**src/rtl/display_pkg.sv**
```systemverilog
// Shared types and constants for the two-digit multiplexed hex display:
// state encoding, active-low digit-enable patterns and default timing.
package display_pkg;

  typedef enum logic [1:0] {
    SHOW0  = 2'd0,
    BLANK0 = 2'd1,
    SHOW1  = 2'd2,
    BLANK1 = 2'd3
  } state_e;

  localparam logic [1:0] AN_D0  = 2'b10;
  localparam logic [1:0] AN_D1  = 2'b01;
  localparam logic [1:0] AN_OFF = 2'b11;

  localparam int DEF_CNT_W     = 16;
  localparam int DEF_BLANK_CYC = 64;

  function automatic logic is_show(input state_e s);
    return (s == SHOW0) || (s == SHOW1);
  endfunction

endpackage

```
**src/rtl/phase_counter.sv**
```systemverilog
// Cycle counter for the current display phase: synchronous clear on a
// phase change and a terminal-count flag against a caller-supplied limit.
module phase_counter #(
  parameter int CNT_W = 16
) (
  input  logic             clk,
  input  logic             reset_n,
  input  logic             clr,
  input  logic [CNT_W-1:0] term,
  output logic             tc
);

  logic [CNT_W-1:0] cnt_q, cnt_d;

  assign tc = (cnt_q == term);

  always_comb begin
    cnt_d = cnt_q + CNT_W'(1);
    if (clr) cnt_d = '0;
  end

  always_ff @(posedge clk or negedge reset_n) begin
    if (!reset_n) cnt_q <= '0;
    else          cnt_q <= cnt_d;
  end

endmodule

```
**src/rtl/display_mux.sv**
```systemverilog
// Two-digit time-multiplexed display driver: alternates digit 0 and digit 1
// with a blanking dead-time between them; every output is registered.
module display_mux
  import display_pkg::*;
#(
  parameter int CNT_W     = DEF_CNT_W,
  parameter int BLANK_CYC = DEF_BLANK_CYC
) (
  input  logic       clk,
  input  logic       reset_n,
  input  logic [3:0] s0,
  input  logic [3:0] s1,
  output logic [3:0] digit_val,
  output logic [1:0] an,
  output logic       blank
);

  if (CNT_W < 2 || BLANK_CYC < 1 || longint'(BLANK_CYC) > (longint'(1) << CNT_W)) begin : g_bad_params
    $error("display_mux: illegal CNT_W=%0d / BLANK_CYC=%0d", CNT_W, BLANK_CYC);
  end

  localparam logic [CNT_W-1:0] SHOW_TERM  = '1;
  localparam logic [CNT_W-1:0] BLANK_TERM = CNT_W'(BLANK_CYC - 1);

  state_e           state_q, state_d;
  logic [CNT_W-1:0] term;
  logic             tc;
  logic [1:0]       an_q, an_d;
  logic             blank_q, blank_d;
  logic [3:0]       digit_val_q, digit_val_d;

  assign term = is_show(state_q) ? SHOW_TERM : BLANK_TERM;

  // Every terminal count is a phase change, so it doubles as the clear.
  phase_counter #(.CNT_W(CNT_W)) u_phase_counter (
    .clk     (clk),
    .reset_n (reset_n),
    .clr     (tc),
    .term    (term),
    .tc      (tc)
  );

  always_ff @(posedge clk or negedge reset_n) begin
    if (!reset_n) state_q <= BLANK1;
    else          state_q <= state_d;
  end

  always_comb begin
    state_d = state_q;
    if (tc) begin
      case (state_q)
        SHOW0:   state_d = BLANK0;
        BLANK0:  state_d = SHOW1;
        SHOW1:   state_d = BLANK1;
        BLANK1:  state_d = SHOW0;
        default: state_d = BLANK1;
      endcase
    end
  end

  // Outputs derive from the next state so they change on the same edge.
  always_comb begin
    an_d        = AN_OFF;
    blank_d     = 1'b1;
    digit_val_d = digit_val_q;
    case (state_d)
      SHOW0: begin
        an_d    = AN_D0;
        blank_d = 1'b0;
        if (state_q != SHOW0) digit_val_d = s0;
      end
      SHOW1: begin
        an_d    = AN_D1;
        blank_d = 1'b0;
        if (state_q != SHOW1) digit_val_d = s1;
      end
      default: begin
        an_d    = AN_OFF;
        blank_d = 1'b1;
      end
    endcase
  end

  always_ff @(posedge clk or negedge reset_n) begin
    if (!reset_n) begin
      an_q        <= AN_OFF;
      blank_q     <= 1'b1;
      digit_val_q <= 4'h0;
    end else begin
      an_q        <= an_d;
      blank_q     <= blank_d;
      digit_val_q <= digit_val_d;
    end
  end

  assign an        = an_q;
  assign blank     = blank_q;
  assign digit_val = digit_val_q;

endmodule

```
**config.mk**
```make
export PLATFORM = ihp-sg13g2
export DESIGN_NAME = display_mux
export DESIGN_NICKNAME = d
export VERILOG_FILES = /design/src/rtl/display_pkg.sv /design/src/rtl/phase_counter.sv /design/src/rtl/display_mux.sv
export SDC_FILE = /design/constraint.sdc
export NUM_CORES = 1
export LEC_CHECK = 0
export BUFFER_PORTS_ARGS = -buffer_cell sg13g2_buf_2
export CORE_AREA = 25 25 88 91
export DETAILED_ROUTE_END_ITERATION = 7
export DIE_AREA = 0 0 113 116
export PLACE_DENSITY = 0.72
export SLEW_MARGIN = 20
export SYNTH_ARGS = -nofsm -noshare
export SYNTH_HDL_FRONTEND = slang
export SYNTH_SLANG_ARGS = --single-unit
```
**constraint.sdc**
```tcl
create_clock -name clk -period 1.53 [get_ports clk]
set_clock_uncertainty 0.05 [all_clocks]
set_input_delay 0.0765 -clock clk [delete_from_list [all_inputs] [get_ports clk]]
set_output_delay 0.0765 -clock clk [all_outputs]
set_load 0.02 [all_outputs]
```
==> reports/metrics.csv, run 1 <==
metric;value;unit
number of max-fanout violations in the final report;0;
critical path startpoint category;flip-flop;
drt pass-1 iters;4;
switching share of power;12.3;%
total chip power;1.03;mW
Required @ worst endpoint;1.56;ns
Layout Area Growth over Synthesis;10.4;%
max-cap violations;0;
tightest slew margin relative to the limit;90.0;%
mean instance size in the synthesized netlist;22.9;µm²
Metal4 routed WL;27;µm
register bit total from synthesis;24;
largest cells by area after synthesis;sg13g2_dfrbpq_1 62%, sg13g2_xnor2_1 7.6%, sg13g2_mux2_2 6.3%;
source-to-sink clock delay at the later pin of the worst-skew pair;0.19;ns
fraction of power consumed by combinational cells;1.9;%
Metal2 routed wirelength after detailed routing;1.59;mm
RSZ-0062 raised after global routing;no;
Vias;625;
number of resized instances in the post-cts repair step;0;
critical path, cell by cell;nand4_1 -> nor3_2 -> and4_1 -> buf_2 -> mux2_2;
Routed Wire Length;2.60;mm
ratio of routed vias to standard cells;5.84;
period utilization;85.1;%
share of total power in the clock network;17.7;%
Detail Route Metal3 WL;979;µm
Reg-to-Reg End;digit_val[3];
switching power of the nets;0.127;mW
Die Wd;113;µm
transition time of the tightest slew-check pin;0.251;ns
critical path data arrival time;1.33;ns
via count of the first global-routing pass;701;
number of DRC markers after the initial detailed-route iteration;41;
flop2flop setup slack;0.23;ns
sequential cell area fraction in the yosys report;61.8;%
logic depth of the worst register-to-register path;5;
top cell type by total area after synthesis;sg13g2_dfrbpq_1;
number of antenna-violating nets in the routed design;0;
outcome;finished, final reports clean;
CTS tree;done;
critical path class;flip-flop to flip-flop;
category of the worst setup path capture point;flip-flop;
initial standard-cell utilization of the core;47.5;%
Synth top area share;61.8;%
total CTS buffers;5;
Syn Nets;93;
Post-Synthesis Cells;83;
Final Net Count;119;
filler cell count in the final layout;215;
GRT overflow;0;
share of layout cells above drive strength 1;28.0;%
hold buffer count at CTS;0;
count of final setup violators;0;
maximum VDD drop;2.74;mV
setup bufs post-CTS;0;
setup TNS;0;ns
Internal Pwr Total;0.905;mW
Slowest Stage Delay on Critical Path;0.27;ns
Max Clock Freq;768;MHz
power density over cell area;492;mW/mm²
core box area;0.00401;mm²
number of buffer cells added on primary ports;16;
global-route wire length before repair;4.31;mm
Tightest Hold Check Type;input pin to asynchronous set/reset pin;
clk buf depth;2;
final weighted congestion in routability-driven placement;0.482;
number of rows in the core area;17;
initial antenna violation count;0;
Ant. Diodes;0;
area of the die;0.0131;mm²
part of the total power dissipated in sequential elements;80.4;%
maximum number of pins on one net before global-route repair;9;
max-slew violations;0;
minimum period implied by the final worst setup slack;1.30;ns
count of clock tree sinks;24;
placed wire-length estimate;2.03;mm
Synth warnings;1;
global-route total usage across every layer;3.07;%
Yosys cell types;19;
CTS root buffer;sg13g2_buf_2;
die height;116;µm
peak fanout along the critical path;6;
routed length per placed instance;24.3;µm
post-CTS clock slew at the launch and capture registers of the worst setup and hold paths;0.06;ns
static power due to leakage;131;nW
Tap Cells;0;
H-tree levels;2;
I/O pin count;17;
final hold viol count;0;
netlist area before placement;0.00190;mm²
Critical-path top delay cell;sg13g2_and4_1;
DRC errors left;0;
critical register-to-register path startpoint;u_phase_counter.cnt_q[0];
==> placed cells by master (no fill, tap or decap), types with 2 or more instances in the layout <==
cell type,instances
sg13g2_buf_2,22
sg13g2_mux2_2,6
sg13g2_nand2_1,4
sg13g2_inv_1,6
sg13g2_dfrbpq_1,24
sg13g2_nor2_1,3
sg13g2_mux2_1,4
sg13g2_nor4_1,3
sg13g2_nand4_1,3
sg13g2_nand3_1,5
sg13g2_buf_1,4
sg13g2_xor2_1,6
sg13g2_nor3_1,2
sg13g2_xnor2_1,10
==> power groups by stage <==
stage	logic, mW	clock network [mW]	registers (mW)
global route	0.0217	0.213	0.828
detailed placement	0.0198	0	0.846
global placement	0.0193	0	0.846
floorplan	0.00288	0	0.847
finish	0.0195	0.183	0.831
CTS	0.0199	0.192	0.830
==> logic make-up after synthesis <==
group	Yosys count	share of synthesized area, %
simple gates	24	12.1
flops	24	61.8
mux	10	10.1
compound gates	1	0.477
xor+xnor	16	12.2
buf+inv	8	3.34
==> cells in the mapped netlist <==
library cell / number
sg13g2_a21oi_1: 1
sg13g2_dfrbpq_1: 24
sg13g2_nor3_1: 2
sg13g2_nor4_1: 3
sg13g2_nand4_1: 3
sg13g2_nor2_1: 3
sg13g2_mux2_2: 6
sg13g2_xor2_1: 6
sg13g2_buf_8: 1
sg13g2_inv_1: 6
sg13g2_buf_1: 1
sg13g2_xnor2_1: 10
sg13g2_nand3_1: 5
sg13g2_nor3_2: 1
sg13g2_nand2_1: 4
sg13g2_nor2b_1: 1
sg13g2_mux2_1: 4
sg13g2_and4_1: 1
sg13g2_or2_2: 1
==> worst max-delay path, delay by kind of cell (launching register included) <==
| kind | cells | cell delay, ns |
|---|---|---|
| simple gates | 3 | 0.58 |
| flops | 1 | 0.24 |
| mux | 1 | 0.18 |
| buf+inv | 1 | 0.14 |
==> routing by layer <==
layer | GRT usage, % | part of all wire, % | vias to the layer above
Metal2 | 8.33 | 61 | 271
Metal1 | - | - | 348
Metal5 | 0 | 0 | -
Metal4 | 0 | 1.0 | 0
Metal3 | 4.34 | 38 | 6
==> worst max-delay path by stage <==
| stage | from | endpoint | slack, ns | cells past startpoint |
|---|---|---|---|---|
| 2_1_floorplan | u_phase_counter.cnt_q[0] | digit_val[0] | 0.28 | 5 |
| 3_3_place_gp | u_phase_counter.cnt_q[0] | an[1] | 0.26 | 5 |
| 3_5_place_dp | u_phase_counter.cnt_q[0] | digit_val[3] | 0.23 | 5 |
| 4_1_cts | u_phase_counter.cnt_q[0] | digit_val[3] | 0.22 | 5 |
| 5_1_grt | u_phase_counter.cnt_q[0] | an[1] | 0.05 | 5 |
| 6_report | u_phase_counter.cnt_q[0] | digit_val[3] | 0.23 | 5 |
==> area by class of cell <==
class / count / area (µm²) / area share [%]
Clock buffer: 5 / 45.4 / 2.16
Inverter: 6 / 32.7 / 1.55
Multi-Input combinational cell: 51 / 664 / 31.6
Sequential cell: 24 / 1180 / 56.0
Timing Repair Buffer: 21 / 183 / 8.72
==> registers in the layout, summed over array words and instances (netlist names) <==
signal                 flops
blank                      1
digit_val                  4
state_q                    1
u_phase_counter.cnt_q     16
an                         2
==> metrics by stage <==
stage | setup slack, ns | cell area (µm²) | util [%] | hold slack (ns) | std cells
after floorplan | 0.278 | 1900 | - | 0.124 | 83
after global placement | 0.261 | 2060 | 51.3 | 0.229 | 102
after detailed placement | 0.232 | 2060 | 51.3 | 0.227 | 102
after CTS | 0.220 | 2100 | 52.4 | 0.0665 | 107
after global routing | 0.0518 | 2100 | 52.4 | 0.0609 | 107
final | 0.228 | 2100 | 52.4 | 0.0691 | 107
Note: power is estimated with default switching activity, not from simulation.
==> run 2: changes to the inputs <==
--- a/config.mk
+++ b/config.mk
@@ -6,10 +6,9 @@
 export NUM_CORES = 1
 export LEC_CHECK = 0
 export BUFFER_PORTS_ARGS = -buffer_cell sg13g2_buf_2
-export CORE_AREA = 25 25 88 91
+export CORE_AREA = 25 25 104 107
 export DETAILED_ROUTE_END_ITERATION = 7
-export DIE_AREA = 0 0 113 116
-export PLACE_DENSITY = 0.72
+export DIE_AREA = 0 0 129 132
 export SLEW_MARGIN = 20
 export SYNTH_ARGS = -nofsm -noshare
 export SYNTH_HDL_FRONTEND = slang
==> run 2 against run 1 <==
  * Count of clock-buffer cells in the layout is the same
  * Final area rose by 1.2%
  * Clock power up 29%
  * Sequential cell count unchanged
  * Maximum frequency is 2.2% lower
  * Via count decreased by 3.5%
  * Final cell count is the same
  * Global-route usage fell by 0.67 points
==> reports/metrics.csv, run 2 (synthesis results as in run 1) <==
metric;value;unit
static power due to leakage;266;nW
Largest Register;u_phase_counter.cnt_q;
Routed Wire Length;2.66;mm
source-to-sink clock delay at the later pin of the worst-skew pair;0.18;ns
CTS root buffer;sg13g2_buf_4;
clk buf depth;2;
tightest slew margin relative to the limit;89.2;%
drt pass-1 iters;4;
setup bufs post-CTS;0;
number of max-fanout violations in the final report;0;
initial antenna violation count;0;
final weighted congestion in routability-driven placement;0.467;
maximum VDD drop;1.57;mV
global-route wire length before repair;4.28;mm
global-route total usage across every layer;2.40;%
peak fanout along the critical path;5;
maximum number of pins on one net before global-route repair;9;
GR Layer Usage Metal3;3.60;%
RSZ-0062 raised after global routing;no;
share of layout cells above drive strength 1;27.1;%
global-route Metal4 utilization;0;%
H-tree levels;2;
number of antenna-violating nets in the routed design;0;
Ant. Diodes;0;
critical path startpoint category;flip-flop;
Max Clock Freq;751;MHz
logic depth of the worst register-to-register path;5;
total chip power;1.09;mW
routed length per placed instance;24.8;µm
Layout Area Growth over Synthesis;11.7;%
setup TNS;0;ns
core box area;0.00621;mm²
I/O pin count;17;
Metal2 routed wirelength after detailed routing;1.54;mm
category of the worst setup path capture point;flip-flop;
critical path class;flip-flop to flip-flop;
outcome;finished, final reports clean;
max-cap violations;0;
GRT overflow;0;
most frequent cells in the layout;24 x sg13g2_dfrbpq_1, 16 x sg13g2_buf_2, 10 x sg13g2_xnor2_1;
number of rows in the core area;21;
transition time of the tightest slew-check pin;0.272;ns
number of buffer cells added on primary ports;16;
Detail Route Metal3 WL;1.06;mm
count of clock tree sinks;24;
max-slew violations;0;
area of the die;0.0170;mm²
Tap Cells;0;
Vias;603;
filler cell count in the final layout;392;
number of resized instances in the post-cts repair step;0;
post-route design area;0.00213;mm²
DRC errors left;0;
Final Net Count;119;
ratio of routed vias to standard cells;5.64;
die height;132;µm
number of DRC markers after the initial detailed-route iteration;12;
max FFs per register;16;
power density over cell area;514;mW/mm²
post-CTS clock slew at the launch and capture registers of the worst setup and hold paths;0.04;ns
placed inst area;0.00205;mm²
initial standard-cell utilization of the core;30.6;%
Die Wd;129;µm
Metal2 usage in global routing;6.24;%
flip-flop and latch area;0.00118;mm²
Tightest Hold Check Type;input pin to asynchronous set/reset pin;
minimum period implied by the final worst setup slack;1.33;ns
critical path data arrival time;1.35;ns
total CTS buffers;5;
final hold viol count;0;
most common cell after layout, fill and taps aside;sg13g2_dfrbpq_1;
Finished Core Util;34.2;%
CTS tree;done;
worst-case hold slack;0.0835;ns
hold buffer count at CTS;0;
count of final setup violators;0;
placed wire-length estimate;2.10;mm
area used by multi-input combinational logic;664;µm²
Required @ worst endpoint;1.55;ns
period utilization;87.1;%
Metal4 routed WL;53;µm
busiest layer in global routing;Metal2;
via count of the first global-routing pass;672;
-- run 2: cell types whose count changed in the layout (fill, tap and decap cells not counted) --
cell          change
sg13g2_buf_1      +1
sg13g2_buf_4      +5
sg13g2_buf_2      -6
-- run 2: power by group --
group | total, mW | internal (mW) | switching, mW
registers | 0.836 | 0.836 | 0
clock network | 0.236 | 0.120 | 0.116
logic | 0.0195 | 0.00922 | 0.0103
-- run 2: metal layers --
metal | part of all wire (%) | up-vias
Metal5 | 0 | -
Metal4 | 2.0 | 0
Metal3 | 40 | 6
Metal2 | 58 | 247
Metal1 | - | 350
-- run 2: worst paths after layout --
path	start	endpoint	slack, ns
setup / recovery	u_phase_counter.cnt_q[0]	an[0]	0.20
hold / removal	reset_n	u_phase_counter.cnt_q[8]	0.08
setup reg to reg	u_phase_counter.cnt_q[0]	an[0]	0.20
hold reg to reg	u_phase_counter.cnt_q[3]	u_phase_counter.cnt_q[3]	0.24
max in group asynchronous	reset_n	u_phase_counter.cnt_q[5]	1.05
min in group clk	s1[1]	digit_val[1]	0.13
-- run 2: stage by stage --
stage               std cells  setup slack [ns]
floorplan                  83             0.278
global placement          102             0.284
detailed placement        102             0.220
CTS                       107             0.207
global route              107             0.117
finish                    107             0.198
-- run 2: critical path, stage by stage, from the launching register on --
cell	delay (ns)
sg13g2_dfrbpq_1	0.24
sg13g2_nand4_1	0.18
sg13g2_buf_1	0.15
sg13g2_nor4_1	0.27
sg13g2_a21oi_1	0.17
sg13g2_mux2_2	0.16
-- run 2: final cells by class --
class | count | share of cell area (%)
multi-input cells | 51 | 31.2
inverters | 6 | 1.54
flip-flops and latches | 24 | 55.3
repair buffers | 21 | 8.53
clock buffers | 5 | 3.41
==> run 3: changes to the inputs <==
--- a/config.mk
+++ b/config.mk
@@ -9,6 +9,7 @@
 export CORE_AREA = 25 25 104 107
 export DETAILED_ROUTE_END_ITERATION = 7
 export DIE_AREA = 0 0 129 132
+export MAX_ROUTING_LAYER = Metal4
 export SLEW_MARGIN = 20
 export SYNTH_ARGS = -nofsm -noshare
 export SYNTH_HDL_FRONTEND = slang
==> run 3 against run 2 <==
  * Die area unchanged
  * Final cell count is the same
  * Non-clock buffer count is the same
  * Wire length rose by 0.15%
  * Sequential share of layout area is the same
  * Hold slack worse by 0.0015 ns
  * Core utilization did not move
==> reports/metrics.csv, run 3 (synthesis results as in run 1) <==
metric;value;unit
outcome;finished, final reports clean;
transition time of the tightest slew-check pin;0.276;ns
static power due to leakage;266;nW
Vias;606;
source-to-sink clock delay at the later pin of the worst-skew pair;0.19;ns
critical path data arrival time;1.35;ns
die height;132;µm
Routed Wire Length;2.66;mm
placed inst area;0.00205;mm²
critical path class;flip-flop to flip-flop;
routed length per placed instance;24.9;µm
DRC errors left;0;
Reg-to-Reg End;an[0];
area used by multi-input combinational logic;664;µm²
final worst slack;0.199;ns
CTS root buffer;sg13g2_buf_4;
setup bufs post-CTS;0;
number of max-fanout violations in the final report;0;
most common cell after layout, fill and taps aside;sg13g2_dfrbpq_1;
I/O pin count;17;
count of final setup violators;0;
flip-flop and latch area;0.00118;mm²
GRT overflow;0;
pre-CTS setup slack;0.220;ns
global-route wire length before repair;4.30;mm
Largest Register;u_phase_counter.cnt_q;
area of the die;0.0170;mm²
category of the worst setup path capture point;flip-flop;
number of DRC markers after the initial detailed-route iteration;11;
via count of the first global-routing pass;672;
cell total after placement;102;
max-slew violations;0;
period utilization;87.0;%
peak fanout along the critical path;5;
post-route design area;0.00213;mm²
clk buf depth;2;
number of resized instances in the post-cts repair step;0;
Tap Cells;0;
Ant. Diodes;0;
initial antenna violation count;0;
drt pass-1 iters;4;
number of antenna-violating nets in the routed design;0;
maximum VDD drop;1.57;mV
max-cap violations;0;
Max Clock Freq;751;MHz
final hold viol count;0;
critical register-to-register path startpoint;u_phase_counter.cnt_q[0];
setup TNS;0;ns
Layout Area Growth over Synthesis;11.7;%
maximum number of pins on one net before global-route repair;9;
tightest slew margin relative to the limit;89.0;%
max FFs per register;16;
Finished Core Util;34.2;%
power density over cell area;514;mW/mm²
count of clock tree sinks;24;
total chip power;1.09;mW
worst-case hold slack;0.0820;ns
placed wire-length estimate;2.10;mm
core box area;0.00621;mm²
minimum period implied by the final worst setup slack;1.33;ns
final weighted congestion in routability-driven placement;0.572;
Final Net Count;119;
flop2flop setup slack;0.20;ns
critical path startpoint category;flip-flop;
number of buffer cells added on primary ports;16;
share of layout cells above drive strength 1;27.1;%
total CTS buffers;5;
hold buffer count at CTS;0;
global-route total usage across every layer;3.32;%
ratio of routed vias to standard cells;5.66;
Die Wd;129;µm
post-CTS clock slew at the launch and capture registers of the worst setup and hold paths;0.04;ns
CTS tree;done;
logic depth of the worst register-to-register path;5;
H-tree levels;2;
filler cell count in the final layout;392;
Tightest Hold Check Type;input pin to asynchronous set/reset pin;
initial standard-cell utilization of the core;30.6;%
final cell count without fillers;107;
Required @ worst endpoint;1.55;ns
RSZ-0062 raised after global routing;no;
number of rows in the core area;21;
most frequent cells in the layout;24 x sg13g2_dfrbpq_1, 16 x sg13g2_buf_2, 10 x sg13g2_xnor2_1;
-- run 3: worst max-delay path, cell delays in order (launching register included) --
cell	delay [ns]
sg13g2_dfrbpq_1	0.24
sg13g2_nand4_1	0.18
sg13g2_buf_1	0.15
sg13g2_nor4_1	0.27
sg13g2_a21oi_1	0.17
sg13g2_mux2_2	0.16
-- run 3: worst max path at each step --
stage / endpoint / cells past startpoint / slack, ns / startpoint
CTS: an[0] / 5 / 0.21 / u_phase_counter.cnt_q[0]
detailed placement: an[0] / 5 / 0.22 / u_phase_counter.cnt_q[0]
global route: an[1] / 5 / 0.12 / u_phase_counter.cnt_q[0]
finish: an[0] / 5 / 0.20 / u_phase_counter.cnt_q[0]
floorplan: digit_val[0] / 5 / 0.28 / u_phase_counter.cnt_q[0]
global placement: an[0] / 5 / 0.28 / u_phase_counter.cnt_q[0]
-- run 3: report_power, final --
group	switching, mW	internal (mW)
clock	0.116	0.120
combinational	0.0102	0.00922
sequential	0	0.836
-- run 3: layout make-up --
cell class                 instances  share of cell area (%)
clock buffer                       5                    3.41
inverter                           6                    1.54
multi-input combinational         51                    31.2
sequential                        24                    55.3
timing repair buffer              21                    8.53
-- run 3: per-layer routing --
metal / wire, µm / GRT usage [%]
Metal4: 28 / 0
Metal5: 0 / -
Metal3: 1050 / 3.58
Metal2: 1580 / 6.32
